### src/rtl/ac97_pkg.sv
// Shared AC97 definitions: waveform mode codes, slot width, full-scale helper.
package ac97_pkg;

   typedef enum logic [1:0] {
      MODE_SILENCE = 2'b00,
      MODE_SQUARE  = 2'b01,
      MODE_SAW     = 2'b10,
      MODE_TRI     = 2'b11
   } wave_mode_e;

   localparam int AC97_SLOT_WIDTH = 20;

   // Largest positive value of a signed sample of the given width (2^(w-1)-1).
   function automatic logic [31:0] full_scale(input int width);
      return (32'd1 << (width - 1)) - 32'd1;
   endfunction

endpackage

### src/rtl/sync_fwft_fifo.sv
// Single-clock first-word-fall-through FIFO; dout shows the head entry
// whenever the FIFO is non-empty and reads as zero when empty.
module sync_fwft_fifo #(
   parameter int WIDTH = 8,
   parameter int DEPTH = 8,
   parameter int CNT_W = $clog2(DEPTH + 1)
) (
   input  logic             clk,
   input  logic             rst,
   input  logic             push,
   input  logic             pop,
   input  logic [WIDTH-1:0] din,
   output logic [WIDTH-1:0] dout,
   output logic             empty,
   output logic             full,
   output logic [CNT_W-1:0] count
);

   localparam int AW = $clog2(DEPTH);

   logic [WIDTH-1:0] mem [DEPTH];
   logic [AW-1:0]    wr_ptr;
   logic [AW-1:0]    rd_ptr;
   logic             do_push;
   logic             do_pop;

   assign empty   = (count == '0);
   assign full    = (count == CNT_W'(DEPTH));
   assign do_push = push && !full;
   assign do_pop  = pop && !empty;
   assign dout    = empty ? '0 : mem[rd_ptr];

   // Pointer and occupancy tracking; pointers wrap naturally (DEPTH is 2^n).
   always_ff @(posedge clk) begin
      if (rst) begin
         wr_ptr <= '0;
         rd_ptr <= '0;
         count  <= '0;
      end else begin
         if (do_push) wr_ptr <= wr_ptr + AW'(1);
         if (do_pop)  rd_ptr <= rd_ptr + AW'(1);
         case ({do_push, do_pop})
            2'b10:   count <= count + CNT_W'(1);
            2'b01:   count <= count - CNT_W'(1);
            default: count <= count;
         endcase
      end
   end

   // Storage write; contents need no reset since count gates visibility.
   always_ff @(posedge clk) begin
      if (!rst && do_push) mem[wr_ptr] <= din;
   end

endmodule

### src/rtl/ac97_tone_source.sv
// Multi-channel PCM tone generator: per-channel phase accumulators drive
// square/saw/triangle shapers, volume shift, then a FWFT frame FIFO that the
// AC97 controller pops once per frame.
module ac97_tone_source
   import ac97_pkg::*;
#(
   parameter int SAMPLE_WIDTH = AC97_SLOT_WIDTH,
   parameter int NUM_CHANNELS = 2,
   parameter int PHASE_WIDTH  = 24,
   parameter int FIFO_DEPTH   = 8
) (
   input  logic                                 system_clock,
   input  logic                                 system_reset,
   input  logic                                 enable,
   input  logic                                 phase_clear,
   input  logic [2*NUM_CHANNELS-1:0]            mode,
   input  logic [PHASE_WIDTH*NUM_CHANNELS-1:0]  phase_increment,
   input  logic [3:0]                           volume,
   input  logic                                 sample_ready,
   output logic                                 sample_valid,
   output logic [SAMPLE_WIDTH*NUM_CHANNELS-1:0] sample_data,
   output logic [$clog2(FIFO_DEPTH+1)-1:0]      fill_level
);

   localparam int SW    = SAMPLE_WIDTH;
   localparam int FW    = SAMPLE_WIDTH * NUM_CHANNELS;
   localparam int CNT_W = $clog2(FIFO_DEPTH + 1);
   localparam logic [SW-1:0] POS_FS = SW'(full_scale(SW));
   localparam logic [SW-1:0] NEG_FS = -POS_FS;

   logic [NUM_CHANNELS-1:0][PHASE_WIDTH-1:0] phase;
   logic [FW-1:0] frame;
   logic          empty;
   logic          full;
   logic          push;
   logic          pop;

   // Push is gated on the pre-pop full flag, so a full FIFO never takes a
   // new frame even when the consumer pops in the same cycle.
   assign push         = enable && !full;
   assign sample_valid = !empty;
   assign pop          = sample_valid && sample_ready;

   for (genvar ch = 0; ch < NUM_CHANNELS; ch++) begin : g_ch
      wave_mode_e    m;
      logic [SW-1:0] t;
      logic [SW-2:0] u;
      logic [SW-1:0] raw;

      assign m = wave_mode_e'(mode[2*ch +: 2]);
      assign t = phase[ch][PHASE_WIDTH-1 -: SW];
      // Folded ramp: rises over the first half period, falls over the second.
      assign u = t[SW-1] ? ~t[SW-2:0] : t[SW-2:0];

      // Waveform shaper; MSB inversion maps unsigned ramps onto signed range.
      always_comb begin
         raw = '0;
         case (m)
            MODE_SQUARE: raw = t[SW-1] ? NEG_FS : POS_FS;
            MODE_SAW:    raw = {~t[SW-1], t[SW-2:0]};
            MODE_TRI:    raw = {~u[SW-2], u[SW-3:0], 1'b0};
            default:     raw = '0;
         endcase
      end

      assign frame[ch*SW +: SW] = $signed(raw) >>> volume;
   end

   // Phase accumulators: clear wins over advance; advance only on a push.
   always_ff @(posedge system_clock) begin
      if (system_reset || phase_clear) begin
         phase <= '0;
      end else if (push) begin
         for (int c = 0; c < NUM_CHANNELS; c++)
            phase[c] <= phase[c] + phase_increment[c*PHASE_WIDTH +: PHASE_WIDTH];
      end
   end

   sync_fwft_fifo #(
      .WIDTH (FW),
      .DEPTH (FIFO_DEPTH),
      .CNT_W (CNT_W)
   ) u_fifo (
      .clk   (system_clock),
      .rst   (system_reset),
      .push  (push),
      .pop   (pop),
      .din   (frame),
      .dout  (sample_data),
      .empty (empty),
      .full  (full),
      .count (fill_level)
   );

endmodule

### config.mk
export PLATFORM = asap7
export DESIGN_NAME = ac97_tone_source
export DESIGN_NICKNAME = d
export VERILOG_FILES = /design/src/rtl/ac97_pkg.sv /design/src/rtl/sync_fwft_fifo.sv /design/src/rtl/ac97_tone_source.sv
export SDC_FILE = /design/constraint.sdc
export NUM_CORES = 1
export LEC_CHECK = 0
export BUFFER_PORTS_ARGS = -buffer_cell BUFx2_ASAP7_75t_R
export CORE_ASPECT_RATIO = 0.75
export CORE_UTILIZATION = 68
export CORNER = BC
export DETAILED_ROUTE_END_ITERATION = 8
export GPL_TIMING_DRIVEN = 0
export PLACE_DENSITY = 0.89
export SYNTH_ARGS = -nofsm -noshare
export SYNTH_HDL_FRONTEND = slang
export SYNTH_SLANG_ARGS = --single-unit
### constraint.sdc
# times in ps, capacitances in fF
create_clock -name system_clock -period 740 [get_ports system_clock]
set_clock_uncertainty 20 [all_clocks]
set_input_delay 148 -clock system_clock [delete_from_list [all_inputs] [get_ports system_clock]]
set_output_delay 148 -clock system_clock [all_outputs]
set_load 3 [all_outputs]
==> reports/metrics.csv, run 1 <==
metric,value,unit
status,"finished, final reports clean",
via_per_inst,8.826,
ctsHoldBuffers,0,
wl_per_cell,2.875,µm
start_util,69.06,%
ys_types,45,
worst_ep_arrival_time,294,ps
finish.net_count,3099,
clockBufferDepth,3,
endpoint_kind,output port,
pre_cts_ws,310.1,ps
post-route-period-util,62.45,%
cts_tree,built,
cpPeakStageDelay,38,ps
ctsResizeCount,0,
setup_viol,0,
ant_nets,0,
holdCritPathClass,flop to flop,
crit_chain,BUFx2 > BUFx2 > BUFx2 > NAND2x1 > OA211x2 > OR3x1 > AND3x1 > BUFx2,
num_rows,72,
pwr_density_cell,8909,nW/µm²
grt_max_degree,30,
tightest_slew,84.17,ps
synth_nets,2981,
synth_area,352.3,µm²
synth_top_area_share,31.53,%
h-tree-depth,1,
synth.most_common_cell,DFFHQNx1,
dp_hpwl,7121,µm
maxSlewViolCount,0,
timing.final.ws_setup,277.9,ps
critPathLaunchType,flop,
overflow,0,
rsz0062_at_grt,false,
clock-sinks,381,
clkLatencyLatePin,69,ps
crit_fanout,10,
synth.area.top_cells,"DFFHQNx1, NAND2x1, OA211x2",
clock.fmax,2.164,GHz
syn2layout_area_growth,6.116,%
place_congestion,0.6576,
n_antenna_cell,0,
cts_setup_buffers,0,
dieHeight,21.71,µm
maxSlewHeadroom,73.70,%
clkTransAtPathRegs,16,ps
vdd_drop_max,4.597,mV
core_area,510.2,µm²
drc,0,
num_io_pins,106,
grt_pass1_wl,13750,µm
fin_crit,462.1,ps
p_leak,0.2623,µW
netlist_instances,2918,
grt_usage,17.50,%
post-route-util,73.28,%
dr.pass1.iters,4,
criticalPathCategory,flop to output port,
dieArea,614.1,µm²
vias,28500,
cp_common_cell,BUFx2,
required,572,ps
ys_seq_area_share,31.53,%
path_delay_family,buffers and inverters,
wl,9282,µm
drt_iter0_markers,814,
cap_violations,0,
synth_flop_cell,DFFHQNx1,
synth_top_area_cell,DFFHQNx1,
ys_ff_latch,381,
io_buffers,97,
grt_pass1_vias,25050,
p_total,3331,µW
syn_area_per_cell,0.1207,µm²
die_x,28.28,µm
cpMaxStageDelayCell,DFFHQNx1,
totalNegativeSetupSlack,0,ps
yosys_warnings,1,
path_buf_inv,4,
cts_buffers,19,
layout-drive-gt1-share,41.04,%
synth_common_cells,"DFFHQNx1, NAND2x1, INVx1, OA211x2, AND2x2",
root_buffer,BUFx8,
fillers,2497,
hold_violations,0,
async_flop_share,0,%
logic make-up after synthesis:
kind of cell | count (synthesis) | share of synthesized area [%]
AOI/OAI and AO/OA | 908 | 28.86
buffers and inverters | 478 | 7.925
adders and majority gates | 26 | 1.010
xor gates and xnor gates | 118 | 5.417
DFF | 381 | 31.53
and+or+nand+nor | 1007 | 25.26
area by class of cell:
type,instances,area (µm²),share of cell area (%)
clock inverter,6,1.021,0.2730
clock buffer,27,8.179,2.188
sequential,381,111.1,29.72
multi-input combinational,2059,213.3,57.05
buffer,221,16.61,4.442
inverter,257,11.31,3.026
timing repair buffer,97,7.071,1.891
tap,181,5.278,1.412
cell usage in the layout, fill, tap and decap left out, types with 20 or more instances in the layout:
cell type  instances
MAJx2             24
AOI21x1          109
OR3x1            174
NOR2x1            58
BUFx2            299
OR2x2             38
OAI21x1           48
DFFHQNx1         381
XNOR2x2           87
AND3x1           140
AO21x1           177
OA211x2          237
AOI22x1           26
OA21x2           221
XOR2x2            20
INVx1            252
NAND2x1          341
AND2x2           227
per-layer routing:
layer  track usage (%)  vias up  share of wire (%)  wire length, µm
M6              0.2846        0               0.43               40
M5               2.621       23                2.7              251
M2               43.26    15110                 32             2984
M7                   0        -                  0                0
M1                   -    10190                  -                -
M4               6.496      260                 20             1852
M3               33.13     2913                 45             4152
power by group:
| part | internal [µW] | leakage, µW | total, µW | switching (µW) |
|---|---|---|---|---|
| sequential | 1130 | 0.0545 | 1280 | 149 |
| clock | 324 | 0.00870 | 608 | 285 |
| combinational | 727 | 0.199 | 1450 | 720 |
worst register-to-register path: stages (launching register included):
cell	delay (ps)
DFFHQNx1	43
INVx1	12
AND2x2	17
FAx1	18
INVx1	13
MAJx2	23
AO211x2	25
AND3x1	22
AO221x2	28
AO31x2	21
AO32x1	26
AND5x1	32
OR4x1	12
stage by stage:
step,cell area (µm²),hold slack [ps],cells
finish,373.9,15.76,3229
detailed placement,364.7,15.25,3196
CTS,373.9,15.44,3229
global route,373.9,17.35,3229
global placement,364.7,15.12,3196
floorplan,352.3,14.31,2918
state kept, by name, summed over array words and instances (netlist names), named ones only:
signal         count
u_fifo.mem       320
g_ch.t            40
phase              8
u_fifo.count       4
u_fifo.rd_ptr      3
u_fifo.wr_ptr      3
path summary, 6_finish.rpt:
| check | from | end | slack [ps] | depth (start not counted) |
|---|---|---|---|---|
| max | flop | sample_data[25] | 278 | 8 |
| min | u_fifo.mem[7][11]$_DFFE_PP_ | u_fifo.mem[7][11]$_DFFE_PP_ | 16 | 1 |
| max reg2reg | phase[0]$_SDFFE_PP0P_ | g_ch[0].t[16]$_SDFFE_PP0P_ | 420 | 12 |
| min reg2reg | u_fifo.mem[7][11]$_DFFE_PP_ | u_fifo.mem[7][11]$_DFFE_PP_ | 16 | 1 |
(Power assumes the default switching activity.)
==> run 2: changes to the inputs <==
ABC_AREA = 1   (was unset)
CORE_UTILIZATION = 57   (was 68)
PLACE_DENSITY = 0.79   (was 0.89)
clock period = 420 ps   (was 740 ps; I/O delays follow)
==> run 2 against run 1 <==
- synthesized cell count rose by 8.2%
- clock-buffer cell count rose by 3
- register-to-register slack got worse by 330 ps
- worst setup slack got worse by 270 ps
- critical path depth rose by 1
- highest routed layer is now M7
==> reports/metrics.csv, run 2 <==
metric,value,unit,change
num_rows,82,,was 72
drt_iter0_markers,665,,was 814
dpl-instance-area,392.8,µm²,was 364.7 µm²
core_area,658.8,µm²,was 510.2 µm²
drc,0,,unchanged
layout-drive-gt1-share,21.73,%,was 41.04%
synth_common_cells,"AO21x1, NAND2x1, AOI21x1, OAI21x1, DFFHQNx1",,"was DFFHQNx1, NAND2x1, INVx1, OA211x2, AND2x2"
p_total,5397,µW,was 3331 µW
clock.fmax,2.412,GHz,
clkTransAtPathRegs,16,ps,about the same
wl_per_cell,2.820,µm,was 2.875 µm
switching_share,35.71,%,was 34.64%
root_buffer,BUFx8,,unchanged
ctsHoldBuffers,0,,unchanged
grt_pass1_vias,26550,,"was 25,050"
dieHeight,24.36,µm,was 21.71 µm
ys_ff_latch,381,,unchanged
critPathLaunchType,flop,,unchanged
yosys_warnings,1,,unchanged
p_leak,0.2651,µW,was 0.2623 µW
dr.pass1.iters,4,,unchanged
status,"finished, final reports clean",,unchanged
grt_usage,15.07,%,was 17.50%
grt_busiest_layer,M2,,unchanged
netlist_instances,3157,,"was 2,918"
finalNonFillerCells,3497,,"was 3,229"
cts_setup_buffers,0,,unchanged
wl_m4,1576,µm,was 1852 µm
design_area,402.3,µm²,was 373.9 µm²
syn_area_per_cell,0.1203,µm²,was 0.1207 µm²
dp_hpwl,7820,µm,was 7121 µm
totalNegativeSetupSlack,0,ps,unchanged
h-tree-depth,1,,unchanged
clockBufferDepth,3,,unchanged
required,316,ps,was 572 ps
synth.area.top_cells,"DFFHQNx1, AO21x1, AOI21x1",,"was DFFHQNx1, NAND2x1, OA211x2"
place_congestion,0.6296,,was 0.6576
fin_crit,414.6,ps,
p_int,3470,µW,was 2177 µW
ys_types,38,,was 45
dieArea,774.7,µm²,was 614.1 µm²
endpoint_kind,output port,,unchanged
ys_seq_area_share,29.25,%,was 31.53%
synth_top_area_cell,DFFHQNx1,,unchanged
synth_nets,3220,,"was 2,981"
async_flop_share,0,%,unchanged
post-route-util,61.07,%,was 73.28%
switching_power,1927,µW,was 1154 µW
ctsResizeCount,0,,unchanged
overflow,0,,unchanged
synth.most_common_cell,AO21x1,,was DFFHQNx1
clock-sinks,381,,unchanged
synth_top_area_share,29.25,%,was 31.53%
top_register,u_fifo.mem,,unchanged
largest_reg_flops,320,,unchanged
grt_max_degree,26,,was 30
finish.net_count,3339,,"was 3,099"
use_m2,37.44,%,was 43.26%
syn2layout_area_growth,5.919,%,was 6.116%
tightest_slew,100.5,ps,was 84.17 ps
num_io_pins,106,,unchanged
combPwrFrac,39.9,%,was 43.4%
fillers,3349,,"was 2,497"
n_antenna_cell,0,,unchanged
final_cell_mix,"AO21x1, NAND2x1, AOI21x1, OAI21x1, DFFHQNx1",,"was DFFHQNx1, NAND2x1, BUFx2, INVx1, OA211x2"
ant_nets,0,,unchanged
use_m3,28.51,%,was 33.13%
grt_pass1_wl,14790,µm,"was 13,750 µm"
post-route-period-util,98.71,%,
criticalPathCategory,flop to output port,,unchanged
cts_tree,built,,unchanged
setup_viol,0,,unchanged
worst_ep_arrival_time,311,ps,was 294 ps
via_per_inst,8.469,,was 8.826
crit_fanout,10,,unchanged
synth_area,379.8,µm²,was 352.3 µm²
wl_m2,3581,µm,was 2984 µm
pwr_density_cell,13420,nW/µm²,was 8909 nW/µm²
maxSlewHeadroom,68.59,%,was 73.70%
vdd_drop_max,7.470,mV,was 4.597 mV
rsz0062_at_grt,false,,unchanged
grt_use_m4,5.480,%,was 6.496%
die_x,31.81,µm,was 28.28 µm
routed-wl-m3,4454,µm,was 4152 µm
holdCritPathClass,primary input to flop,,was flop to flop
wl,9862,µm,was 9282 µm
maxSlewViolCount,0,,unchanged
io_buffers,96,,was 97
clkLatencyLatePin,73,ps,was 69 ps
layout_commonest_cell,AO21x1,,was DFFHQNx1
cap_violations,0,,unchanged
clkPwrFrac,19.9,%,was 18.3%
seqPwrFrac,40.2,%,was 38.3%
cts_buffers,21,,was 19
dp.cells,3459,,"was 3,196"
synth_flop_cell,DFFHQNx1,,unchanged
hold_violations,0,,unchanged
start_util,57.66,%,was 69.06%
vias,29620,,"was 28,500"
[run 2: routing by layer]
metal  share of wire [%]  up-vias
M7                 0.081        -
M1                     -    10920
M2                    36    16100
M5                   2.2       19
M4                    16      197
M6                  0.23        4
M3                    45     2376
[run 2: cell families after synthesis]
family	after synthesis	share of synthesized area (%)
compound gates	1435	39.59
simple gates	859	20.49
flops	381	29.25
buf+inv	393	6.905
xor+xnor	85	3.589
fa+ha+maj	4	0.1766
[run 2: through the flow]
stage	hold slack (ps)	setup slack (ps)
floorplan	22.16	120.7
global placement	23.28	81.74
detailed placement	23.11	81.38
CTS	13.67	1.228
global route	12.56	2.396
finish	17.58	5.412
[run 2: worst max-delay path: stages, from the launching register on]
cell,delay [ps]
DFFHQNx1,36
BUFx2,24
INVx2,19
BUFx2,31
BUFx2,31
AO21x1,21
AO21x1,17
AND3x1,14
NOR2x1,12
BUFx2,20
[run 2: final cells by class]
| cell class | instances | area [µm²] | area share, % |
|---|---|---|---|
| multi-input cells | 2383 | 242.5 | 60.28 |
| clock buffers | 30 | 7.932 | 1.971 |
| repair buffers | 96 | 6.998 | 1.740 |
| inverters | 169 | 7.815 | 1.942 |
| flip-flops and latches | 381 | 111.1 | 27.61 |
| clock inverters | 8 | 1.516 | 0.3769 |
| well taps | 206 | 6.007 | 1.493 |
| plain buffers | 224 | 18.44 | 4.584 |
[run 2: final timing paths]
| check | end | slack (ps) | cells past startpoint | startpoint |
|---|---|---|---|---|
| min | u_fifo.count[2]$_SDFFE_PP0P_ | 18 | 3 | system_reset |
| max | sample_data[24] | 5 | 9 | flop |
| max reg2reg | u_fifo.mem[5][36]$_DFFE_PP_ | 90 | 10 | u_fifo.count[1]$_SDFFE_PP0P_ |
| min reg2reg | u_fifo.mem[3][23]$_DFFE_PP_ | 24 | 2 | u_fifo.mem[3][23]$_DFFE_PP_ |
[run 2: power groups by stage]
stage               combinational (µW)  clock [µW]  sequential [µW]
floorplan                         1800           0             2180
global placement                  2110           0             2210
detailed placement                2130           0             2210
CTS                               2140        1070             2170
global route                      2230        1100             2180
finish                            2160        1070             2170
==> run 3: changes to the inputs <==
CTS_BUF_LIST = BUFx16f_ASAP7_75t_R   (was unset)
PLACE_DENSITY = 0.91   (was 0.79)
==> run 3 against run 2 <==
- flip-flop and latch count did not move
- highest routed layer unchanged
- first-iteration DRC count fell by 5.4%
- sequential share of layout area barely moved
- largest power group unchanged
==> reports/metrics.csv, run 3 (same netlist as run 2, synthesis figures left out) <==
metric,value,unit,change
path_buf_inv,5,,unchanged
wl_m4,1641,µm,was 1576 µm
wl_m2,3289,µm,was 3581 µm
grt_max_degree,28,,was 26
cp.depth,9,,unchanged
vias,29680,,"was 29,620"
reg2reg_depth,12,,was 10
routed-wl-m3,4224,µm,was 4454 µm
setup_viol,0,,unchanged
p_leak,0.2645,µW,was 0.2651 µW
grt_usage,14.41,%,was 15.07%
io_buffers,96,,unchanged
use_m3,27.44,%,was 28.51%
core_area,658.8,µm²,unchanged
p_total,5340,µW,was 5397 µW
cap_violations,0,,unchanged
n_antenna_cell,0,,unchanged
rr_endpoint,u_fifo.mem[2][34]$_DFFE_PP_,,was u_fifo.mem[5][36]$_DFFE_PP_
critPathLaunchType,flop,,unchanged
drc,0,,unchanged
maxSlewHeadroom,69.78,%,was 68.59%
h-tree-depth,1,,unchanged
grt_pass1_wl,14220,µm,"was 14,790 µm"
place_congestion,0.6562,,was 0.6296
endpoint,sample_data[27],,was sample_data[24]
crit_fanout,10,,unchanged
cp_common_cell,BUFx2,,unchanged
multi_input_area,242.5,µm²,unchanged
fillers,3255,,"was 3,349"
top_register,u_fifo.mem,,unchanged
grt_use_m4,4.187,%,was 5.480%
ctsHoldBuffers,0,,unchanged
grt_pass1_vias,26040,,"was 26,550"
status,"finished, final reports clean",,unchanged
path_delay_family,buffers and inverters,,unchanged
syn2layout_area_growth,5.796,%,was 5.919%
ff2ff_setup_slack,95,ps,was 90 ps
endpoint_kind,output port,,unchanged
clock.fmax,2.414,GHz,was 2.412 GHz
final-seq-area,111.1,µm²,unchanged
maxSlewViolCount,0,,unchanged
final_cell_mix,"AO21x1, NAND2x1, AOI21x1, OAI21x1, DFFHQNx1",,unchanged
wl,9422,µm,was 9862 µm
totalNegativeSetupSlack,0,ps,unchanged
largest_reg_flops,320,,unchanged
vdd_drop_max,7.622,mV,was 7.470 mV
cpMaxStageDelayCell,DFFHQNx1,,unchanged
cts_setup_buffers,0,,unchanged
grt_busiest_layer,M2,,unchanged
dr.pass1.iters,4,,unchanged
clkTransAtPathRegs,14,ps,was 16 ps
drt_iter0_markers,629,,was 665
layout-drive-gt1-share,21.47,%,was 21.73%
post-route-period-util,98.65,%,was 98.71%
cts_tree,built,,unchanged
holdCritPathClass,flop to flop,,was primary input to flop
clockBufferDepth,3,,unchanged
num_rows,82,,unchanged
cts_buffers,20,,was 21
required,316,ps,about the same
clock-sinks,381,,unchanged
criticalPathCategory,flop to output port,,unchanged
pwr_density_cell,13290,nW/µm²,"was 13,420 nW/µm²"
hold_violations,0,,unchanged
num_io_pins,106,,unchanged
fin_crit,414.3,ps,was 414.6 ps
finish.net_count,3338,,"was 3,339"
use_m2,36.52,%,was 37.44%
dieArea,774.7,µm²,unchanged
clkLatencyLatePin,63,ps,was 73 ps
crit_chain,BUFx2 > INVx1 > BUFx2 > BUFx2 > AO21x1 > AO21x1 > AND3x1 > NOR2x1 > BUFx2,,was BUFx2 > INVx2 > BUFx2 > BUFx2 > AO21x1 > AO21x1 > AND3x1 > NOR2x1 > BUFx2
cpPeakStageDelay,36,ps,about the same
overflow,0,,unchanged
root_buffer,BUFx16f,,was BUFx8
dieHeight,24.36,µm,unchanged
worst_ep_arrival_time,310,ps,was 311 ps
ant_nets,0,,unchanged
rsz0062_at_grt,false,,unchanged
die_x,31.81,µm,unchanged
tightest_slew,96.72,ps,was 100.5 ps
wl_per_cell,2.697,µm,was 2.820 µm
layout_commonest_cell,AO21x1,,unchanged
ctsResizeCount,0,,unchanged
reg2reg_from,u_fifo.count[1]$_SDFFE_PP0P_,,unchanged
dp_hpwl,7355,µm,was 7820 µm
via_per_inst,8.494,,was 8.469
start_util,57.66,%,unchanged
==> run 3: cell count changes in the layout (fill, tap and decap cells not counted), sizes merged <==
cell	delta
CKINVDC	+1
INV	+4
BUF	-8
==> run 3: cell type report <==
type                    count  area share (%)
plain buffers             224           4.590
multi-input cells        2383           60.35
repair buffers             96           1.742
clock inverters            13          0.4862
well taps                 206           1.495
inverters                 169           1.937
flip-flops and latches    381           27.65
clock buffers              22           1.756
==> run 3: through the flow <==
step / setup WS [ps] / instances / util, % / hold slack [ps] / area, µm²
2_1_floorplan: 120.7 / 3157 / - / 22.16 / 379.8
3_3_place_gp: 79.89 / 3459 / 59.63 / 23.15 / 392.8
3_5_place_dp: 81.28 / 3459 / 59.63 / 23.09 / 392.8
4_1_cts: 11.94 / 3494 / 61.00 / 23.71 / 401.9
5_1_grt: 2.986 / 3494 / 61.00 / 24.73 / 401.9
6_report: 5.683 / 3494 / 61.00 / 23.51 / 401.9
==> run 3: power by group <==
part	leakage, µW	switching [µW]	internal [µW]
Sequential	0.0542	207	1960
Clock	0.00800	525	498
Combinational	0.202	1190	964
Total	0.264	1920	3420
==> run 3: tightest hold or removal path: stages, from the launching register on <==
cell	delay, ps
DFFHQNx1	37
AO21x1	13
NAND2x1	6
==> run 3: worst min path at each step <==
stage	startpoint	endpoint	slack, ps	cells past startpoint
after CTS	u_fifo.mem[7][26]$_DFFE_PP_	u_fifo.mem[7][26]$_DFFE_PP_	24	2
after global placement	u_fifo.mem[7][26]$_DFFE_PP_	u_fifo.mem[7][26]$_DFFE_PP_	23	2
final	u_fifo.mem[7][26]$_DFFE_PP_	u_fifo.mem[7][26]$_DFFE_PP_	24	2
after detailed placement	u_fifo.mem[3][9]$_DFFE_PP_	u_fifo.mem[3][9]$_DFFE_PP_	23	2
after floorplan	u_fifo.mem[0][21]$_DFFE_PP_	u_fifo.mem[0][21]$_DFFE_PP_	22	2
after global routing	u_fifo.mem[3][9]$_DFFE_PP_	u_fifo.mem[3][9]$_DFFE_PP_	25	2
==> run 3: routing by layer <==
metal	up-vias	part of all wire [%]
M7	-	0.042
M4	259	17
M6	2	0.12
M1	10920	-
M3	2610	45
M5	16	2.7
M2	15880	35
